`src/rtl/fifo_write_arbiter.sv`:
```
// Round-robin arbiter sharing the async FIFO write port among NREQ requesters.
// A grant is held for a burst of up to MAXBURST words and writes stall while the FIFO is full.
module fifo_write_arbiter #(
   parameter  int NREQ      = 4,
   parameter  int DATAWIDTH = 8,
   parameter  int MAXBURST  = 4,
   localparam int IDW       = $clog2(NREQ)
) (
   input  logic                      wclk,
   input  logic                      wrst_n,
   input  logic [NREQ-1:0]           req,
   input  logic [NREQ*DATAWIDTH-1:0] req_data,
   output logic [NREQ-1:0]           ack,
   input  logic                      full,
   output logic                      w_en,
   output logic [DATAWIDTH-1:0]      wdata,
   output logic [IDW-1:0]            owner,
   output logic                      busy
);

   localparam int CW = $clog2(MAXBURST + 1);

   typedef enum logic {IDLE, BURST} state_t;

   state_t               state, state_nxt;
   logic [IDW-1:0]       owner_nxt, last, last_nxt, pick;
   logic [CW-1:0]        cnt, cnt_nxt;
   logic                 req_sel, found;
   logic [DATAWIDTH-1:0] data_sel;
   int                   idx;

   // Explicit compare-mux keeps the owner lookup in range even when NREQ is not a power of two.
   always_comb begin
      // NOTE: every always_comb output gets a default first so no path can infer a latch.
      req_sel  = 1'b0;
      data_sel = '0;
      for (int i = 0; i < NREQ; i++) begin
         if (owner == IDW'(i)) begin
            req_sel  = req[i];
            data_sel = req_data[i*DATAWIDTH +: DATAWIDTH];
         end
      end
   end

   // First requester after the last owner, wrapping modulo NREQ.
   always_comb begin
      found = 1'b0;
      pick  = '0;
      idx   = 0;
      for (int k = 1; k <= NREQ; k++) begin
         idx = int'(last) + k;
         if (idx >= NREQ) idx = idx - NREQ;
         for (int j = 0; j < NREQ; j++) begin
            if (!found && req[j] && (idx == j)) begin
               found = 1'b1;
               pick  = IDW'(j);
            end
         end
      end
   end

   assign busy  = (state == BURST);
   assign w_en  = busy & req_sel & ~full;
   assign wdata = busy ? data_sel : '0;

   always_comb begin
      ack = '0;
      for (int i = 0; i < NREQ; i++) begin
         ack[i] = w_en && (owner == IDW'(i));
      end
   end

   always_comb begin
      state_nxt = state;
      owner_nxt = owner;
      last_nxt  = last;
      cnt_nxt   = cnt;
      case (state)
         IDLE: begin
            if (found) begin
               owner_nxt = pick;
               cnt_nxt   = '0;
               state_nxt = BURST;
            end
         end
         BURST: begin
            if (!req_sel) begin
               state_nxt = IDLE;
               last_nxt  = owner;
               cnt_nxt   = '0;
            end else if (w_en) begin
               if (cnt == CW'(MAXBURST - 1)) begin
                  state_nxt = IDLE;
                  last_nxt  = owner;
                  cnt_nxt   = '0;
               end else begin
                  cnt_nxt = cnt + CW'(1);
               end
            end
         end
         default: state_nxt = IDLE;
      endcase
   end

   always_ff @(posedge wclk or negedge wrst_n) begin
      if (!wrst_n) begin
         state <= IDLE;
         owner <= '0;
         last  <= IDW'(NREQ - 1);
         cnt   <= '0;
      end else begin
         // NOTE: non-blocking assignments so every register samples pre-edge values.
         state <= state_nxt;
         owner <= owner_nxt;
         last  <= last_nxt;
         cnt   <= cnt_nxt;
      end
   end

endmodule

```
`config.mk`:
```
export PLATFORM = ihp-sg13g2
export DESIGN_NAME = fifo_write_arbiter
export DESIGN_NICKNAME = d
export VERILOG_FILES = /design/src/rtl/fifo_write_arbiter.sv
export SDC_FILE = /design/constraint.sdc
export NUM_CORES = 1
export LEC_CHECK = 0
export BUFFER_PORTS_ARGS = -buffer_cell sg13g2_buf_2
export CORE_MARGIN = 24
export CORE_UTILIZATION = 34
export CTS_CLUSTER_DIAMETER = 30
export DETAILED_ROUTE_END_ITERATION = 6
export HOLD_SLACK_MARGIN = 0.03
export PLACE_DENSITY_LB_ADDON = 0.3
export SETUP_SLACK_MARGIN = 0.02
export SYNTH_ARGS = -nofsm -noshare
export SYNTH_HDL_FRONTEND = slang
export SYNTH_SLANG_ARGS = --single-unit
```
`constraint.sdc`:
```
create_clock -name wclk -period 2.6 [get_ports wclk]
set_input_delay 0.52 -clock wclk [delete_from_list [all_inputs] [get_ports wclk]]
set_output_delay 0.52 -clock wclk [all_outputs]
set_load 0.01 [all_outputs]
```
## Word level (Yosys, flattened, before mapping)

Cells that the tools add are included.

- Register bits: 8
- Output and inout port bits: 16
- Input bits: 39
- Logic and storage cells: 156

- Reduce and logical (&&, ||, !) cells: 58
- Bitwise gates (word level): 4
- Mux-type cells: 57
- $lt $le $gt $ge: 4
- $add $sub $neg: 9
- Equality and inequality tests: 20

Operator list:

| kind | count |
|---|---|
| equality test 32 x 3 -> 1 bit (second input constant) | 8 |
| equality test 32 x 2 -> 1 bit (second input constant) | 4 |
| logical NOT 32 bit | 4 |
| 2-to-1 mux 32 bit | 4 |
| 2-to-1 mux 8 bit | 5 |
| logical AND 1 bit | 35 |
| 2-to-1 mux 2 bit | 17 |
| 2-to-1 mux 1 bit | 25 |
| logical NOT 1 bit | 15 |
| 2-to-1 mux 3 bit | 4 |
| subtractor 3 x 3 -> 4 bit (second input constant) | 3 |
| >= comparator 3 bit (second input constant) | 3 |
| adder 2 x 2 -> 3 bit (second input constant) | 2 |
| one-hot mux 3 bit (2 select lines) | 1 |
| subtractor 4 x 3 -> 5 bit (second input constant) | 1 |
| adder 2 x 3 -> 4 bit (second input constant) | 1 |
| equality test 2 bit (second input constant) | 2 |
| >= comparator 4 x 3 -> 1 bit (second input constant) | 1 |
| != test 2 bit (second input constant) | 2 |
| AND reduction 2 bit | 2 |
| adder 2 x 1 -> 3 bit (second input constant) | 1 |
| adder 3 x 1 -> 3 bit (second input constant) | 1 |
| equality test 3 x 2 -> 1 bit (second input constant) | 1 |
| != test 3 bit (second input constant) | 1 |
| other kinds (7) | 9 |

## Logic depth before layout (Yosys ltp)

Gate-level depths: netlist (run 1).

- Depth in word-level cells: 68
- Gate-level depth with buffers: 5
- Mapped depth without buffers: 4

## Worst setup path before layout (run 1)

Ideal clock, no wire load.

- Path type: input-to-output
- Start: input port req[0]
- End: output port w_en
- Slack: 1.197 ns
- Data arrival time: 0.883 ns
- Path buffers: 0
- Data required time: 2.080 ns
- Cell stages on the path: 3
- Cells stage by stage: mux2_1 -> a22oi_1 -> nor2_1

- Longest elaborated chain between the ends: 6

RTL lines:

| item | line | source |
|---|---|---|
| start: declaration | 11 | `input logic [NREQ-1:0] req,` |
| 2-to-1 mux 1 bit (4 in a row) | 38 | `if (owner == IDW'(i)) begin` |
| AND 1 bit (2 in a row) | 63 | `assign w_en = busy & req_sel & ~full;` |
| end: declaration | 15 | `output logic w_en,` |

Every way passes these cells.

## Worst setup path in the final report (run 1)

- Start: register owner[1]
- End: output port w_en

- Longest elaborated chain between the ends: 7
- Elaborated cells on any way between the ends: 10
- Classes of those cells: eq/ne: 3; mux: 4; bitwise: 2; reduce/logical: 1

RTL lines:

| item | line | source |
|---|---|---|
| start: declaration | 17 | `output logic [IDW-1:0] owner,` |
| start signal: assignment | 114 | `owner <= owner_nxt;` |
| logical NOT 2 bit | 38 |  |
| 2-to-1 mux 1 bit (3 in a row) | 38 |  |
| 2-to-1 mux 1 bit * | 38 |  |
| AND 1 bit * (2 in a row) | 63 |  |

Every way passes the cells marked *; elsewhere a longest branch is shown, timed or not.

==> impl_metrics.csv, run 1 <==
group,metric,value,unit
synth,synth.top_cell.area_share,28.88,%
worst_setup_path,crit_fanout,7,
global_route,first_global_vias,785,
status,status,"finished, final reports clean",
worst_setup_path,critPathArrivalTime,1170,ps
worst_setup_path,crit_path_start_kind,"flop",
place,pre_cts_slack,980.9,ps
cts,clk_path_buf_depth,2,
timing,maxSlewViolCount,0,
place,place_inst,134,
synth,synth_top_flop_cell,"dfrbpq_1",
cts,post_cts_resized,0,
layout,area_growth_syn_to_layout,36.76,%
worst_hold_path,hold_class,"flop to flop",
cts,cts.reportedPaths.clkPinSlew,40,ps
timing,hold_viol,0,
synth,netlist_top_cells_area,"dfrbpq_1 29%, mux4_1 22%, mux2_1 9.4%",
cts,cts_tree,"done",
cts,hold_buffers,0,
detailed_routing,wl_per_cell,29.53,um
timing,timing.fmax,590.1,MHz
detailed_routing,wirelength,4.045,mm
pwr,finalPower,0.0008131,W
synth,synth_cell_types,21,
layout,fill_cells,240,
floorplan,die-area,12360,sq um
timing,rsz0062_at_grt,"no",
floorplan,core_area,3803,sq um
timing,fin_ws,905.4,ps
pwr,p_per_area,438.1,nW/um^2
worst_setup_path,cp-end-kind,"output port",
floorplan,row_count,16,
detailed_routing,routed_via_density,5.715,
synth,yosysMostFrequentCell,"and2_1",
cts,clock-root-buffer,"buf_2",
layout,regArea,391.9,sq um
cts,clock-sinks,8,
worst_setup_path,crit_type,"flop to output port",
synth,syn_nets,118,
global_route,grt_pass1_wl,5.990,mm
global_route,grt_max_degree,9,
layout,diodes,0,
global_route,antenna_found_initial,0,
synth,synth_common_cells,"12 x and2_1, 8 x dfrbpq_1, 8 x mux4_1, 8 x nor2_1, 7 x mux2_1",
place,globalplace.congestion,0.5640,
worst_setup_path,required,2080,ps
layout,drive_above_1_share,41.61,%
global_route,gr-total-overflow,0,
timing,final-setup-viol-count,0,
detailed_routing,drc,0,
timing,fin_setup_tns,0,ps
pwr,vdd_drop_max,0.002515,V
layout,layout.cells.non_filler,137,
cts,clk_latency,150,ps
synth,yosys.area.top_type,"dfrbpq_1",
detailed_routing,vias,783,
layout,multi_input_area,889.1,sq um
cts,htree_num_levels,1,
pwr,cellLeakagePower,130.1,nW
timing,relSlewSlack,88.66,%
detailed_routing,drtPass1Iterations,4,
timing,timing.hold.ws,274.1,ps
floorplan,die_w,111.2,um
floorplan,taps,0,
place,port_buffers,54,
floorplan,die_y,111.2,um
floorplan,io-pin-count,55,
timing,finalClockSkew,1.250,ps
cts,cts_setup_buffers,0,
timing,tightest_slew,284.3,ps
timing,drv_fanout,0,
place,dp_hpwl,3.608,mm
synth,synth-seq-cells,8,
detailed_routing,drt-initial-drc-count,34,
global_route,grt_usage,4.552,%
synth,synth_seq_area_share,28.88,%
floorplan,initial_core_util,35.69,%
timing,finalCritPeriodShare,65.18,%
synth,avgSynthCellArea,17.18,sq um
synth,postSynthCellCount,79,
layout,fin_nets,178,
synth,netlist_area,1357,sq um
job,cap_violations,0,
synth,yosysWarnings,1,
timing,min_period,1695,ps
detailed_routing,ant_nets,0,
cts,cts_made_buffers,3,
-- per-layer routing --
metal / part of all wire (%) / wire length [um] / global-route usage [%] / up-vias
Metal1: - / - / - / 425
Metal2: 63 / 2542 / 13.54 / 350
Metal3: 37 / 1485 / 5.671 / 8
Metal4: 0.44 / 18 / 0 / 0
Metal5: 0 / 0 / 0 / -
-- power breakdown --
| part | internal [W] | total (W) | switching [W] |
|---|---|---|---|
| sequential | 0.000233 | 0.000269 | 0.0000361 |
| combinational | 0.000292 | 0.000498 | 0.000206 |
| clock | 0.0000227 | 0.0000460 | 0.0000231 |
| total | 0.000547 | 0.000813 | 0.000266 |
-- registers in the layout (all words and copies together) (netlist names) --
register and cells:
cnt 3, last 2, owner 2, busy 1
-- worst paths after layout --
kind                          start  depth (start not counted)  endpoint  slack [ps]
max                        owner[1]                          5      w_en         910
min                          cnt[2]                          1    cnt[2]         270
max reg2reg                owner[1]                          5    cnt[1]        1410
min reg2reg                  cnt[2]                          1    cnt[2]         270
max in group asynchronous    wrst_n                          1   last[0]        1960
min in group asynchronous    wrst_n                          1      busy         620
-- area by class of cell --
| cell class | instances | area share, % |
|---|---|---|
| timing repair buffer | 59 | 28.35 |
| sequential | 8 | 21.11 |
| multi-input combinational | 63 | 47.90 |
| clock buffer | 3 | 1.466 |
| inverter | 4 | 1.173 |
-- per-stage QoR --
step,utilization (%),area (sq um)
final,48.81,1856
after global routing,48.81,1856
after CTS,48.81,1856
after detailed placement,48.09,1829
after global placement,48.09,1829
after floorplan,-,1357
-- logic make-up (layout without fill, tap and decap cells) --
kind of cell	Yosys count	count (layout)	synth area share, %
buffers and inverters	8	66	5.615
DFF	8	8	28.88
muxes	15	15	31.82
and+or+nand+nor	35	35	23.93
AOI/OAI and AO/OA	13	13	9.754
-- layout by cell type, fill, tap and decap left out, drive strengths merged, types with 3 or more instances in the layout --
cell type,netlist,final
inv,4,4
mux4,8,8
and2,12,12
and4,3,3
nor2,8,8
o21ai,5,5
buf,4,62
mux2,7,7
nor2b,5,5
a21oi,4,4
dfrbpq,8,8
-- worst max-delay path, stage by stage (launching register included) --
cell	delay (ps)
dfrbpq_1	270
buf_1	190
mux2_1	200
a22oi_1	190
nor2_1	90
buf_2	100
(Power assumes the default switching activity.)
==> run 2, diff against run 1 <==
==> constraint.sdc (replaced) <==
create_clock -name wclk -period 1.6 [get_ports wclk]
set_input_delay 0.32 -clock wclk [delete_from_list [all_inputs] [get_ports wclk]]
set_output_delay 0.32 -clock wclk [all_outputs]
set_load 0.01 [all_outputs]
==> impl_metrics.csv, run 2 (same netlist as run 1, synthesis figures left out) <==
group,metric,value,unit
cts,clk_path_buf_depth,2,
timing,finalCritPeriodShare,91.64,%
timing,maxSlewViolCount,0,
worst_setup_path,slowest_delay,290,ps
worst_setup_path,cp-end-kind,"output port",
layout,diodes,0,
cts,cts.reportedPaths.clkPinSlew,50,ps
layout,largest_reg_flops,3,
detailed_routing,vias,785,
worst_hold_path,hold_class,"flop to flop",
layout,layout_common_cells,"57 x buf_2, 12 x and2_1, 8 x mux4_1, 8 x nor2_1, 8 x dfrbpq_1",
place,dp_hpwl,3.487,mm
worst_setup_path,crit_path_start_kind,"flop",
worst_setup_path,slowest_stage,"dfrbpq_1",
cts,hold_buffers,0,
worst_setup_path,crit_fanout,8,
place,port_buffers,54,
layout,area_growth_syn_to_layout,36.23,%
worst_setup_path,crit_type,"flop to output port",
detailed_routing,drt-initial-drc-count,60,
timing,relSlewSlack,91.03,%
cts,cts_setup_buffers,0,
cts,clock-sinks,8,
layout,drive_above_1_share,41.91,%
timing,tightest_slew,224.8,ps
timing,finalClockSkew,1.803,ps
timing,timing.fmax,682.0,MHz
pwr,p_per_area,712.2,nW/um^2
detailed_routing,routed_via_density,5.772,
layout,largest-register,"cnt",
floorplan,row_count,16,
timing,rsz0062_at_grt,"no",
pwr,cellLeakagePower,131.2,nW
global_route,gr-total-overflow,0,
job,cap_violations,0,
detailed_routing,wirelength,3.938,mm
global_route,grt_pass1_wl,5.947,mm
floorplan,taps,0,
cts,clk_latency,150,ps
status,status,"finished, final reports clean",
layout,mostFrequentLayoutCell,"buf_2",
worst_setup_path,worstPathCellList,"buf_1, mux4_1, and2_1, buf_2",
layout,fill_cells,240,
floorplan,die-area,12360,sq um
layout,fin_nets,177,
cts,cts_made_buffers,3,
place,globalplace.congestion,0.5647,
floorplan,initial_core_util,35.69,%
timing,fin_setup_tns,0,ps
floorplan,die_w,111.2,um
global_route,first_global_vias,848,
floorplan,core_area,3803,sq um
global_route,antenna_found_initial,0,
floorplan,die_y,111.2,um
detailed_routing,wl_per_cell,28.96,um
timing,final-setup-viol-count,0,
floorplan,io-pin-count,55,
cts,htree_num_levels,1,
detailed_routing,drc,0,
timing,min_period,1466,ps
layout,reg_top3,"cnt x3, last x2, owner x2",
worst_setup_path,critPathArrivalTime,1150,ps
timing,hold_viol,0,
cts,cts_tree,"done",
worst_setup_path,required,1280,ps
detailed_routing,ant_nets,0,
global_route,grt_usage,4.451,%
pwr,vdd_drop_max,0.003050,V
timing,drv_fanout,0,
global_route,grt_max_degree,9,
detailed_routing,drtPass1Iterations,4,
cts,post_cts_resized,0,
pwr,finalPower,0.001317,W
cts,clock-root-buffer,"buf_2",
-- run 2: cell count changes in the layout (fill, tap and decap cells not counted) --
cell / previous run / this run
buf_1: 5 / 4
-- run 2: final timing paths --
path                                  to  cells past startpoint     start  slack (ps)
worst max-delay path            wdata[5]                      4  owner[1]         130
worst min-delay path              cnt[2]                      1    cnt[2]         280
worst max register to register   last[1]                      4  owner[1]         370
worst min register to register    cnt[2]                      1    cnt[2]         280
max in group asynchronous         cnt[0]                      1    wrst_n        1150
min in group asynchronous         cnt[1]                      1    wrst_n         420
-- run 2: final cells by class --
class | count | area (sq um) | share of cell area (%)
Multi-Input combinational cell | 63 | 889.1 | 48.09
Timing Repair Buffer | 58 | 518.9 | 28.07
Sequential cell | 8 | 391.9 | 21.20
Clock buffer | 3 | 27.22 | 1.472
Inverter | 4 | 21.77 | 1.178
-- run 2: metal layers --
metal   routed length (um)  global-route usage [%]  up-vias
Metal5                   0                       0        -
Metal4                  11                       0        0
Metal3                1474                   6.080        6
Metal2                2452                   12.53      358
Metal1                   -                       -      421
-- run 2: through the flow --
step | util [%] | std cells | cell area (sq um) | setup WS, ps | hold WS (ps)
2_1_floorplan | - | 79 | 1357 | 512.2 | 254.5
3_3_place_gp | 47.90 | 133 | 1822 | 331.6 | 268.9
3_5_place_dp | 47.90 | 133 | 1822 | 303.2 | 268.5
4_1_cts | 48.62 | 136 | 1849 | 124.4 | 281.5
5_1_grt | 48.62 | 136 | 1849 | 49.95 | 293.9
6_report | 48.62 | 136 | 1849 | 133.8 | 275.3
-- run 2: worst max-delay path: cells and delay by family (launching register included) --
kind,cells,cell delay (ps)
flops,1,290
simple gates,1,80
mux,1,280
buf+inv,2,350
-- run 2: where the power goes --
part | total (W) | internal, W | switching, W
clock network | 0.0000758 | 0.0000370 | 0.0000387
logic | 0.000793 | 0.000471 | 0.000321
registers | 0.000448 | 0.000378 | 0.0000704
total | 0.00132 | 0.000886 | 0.000431
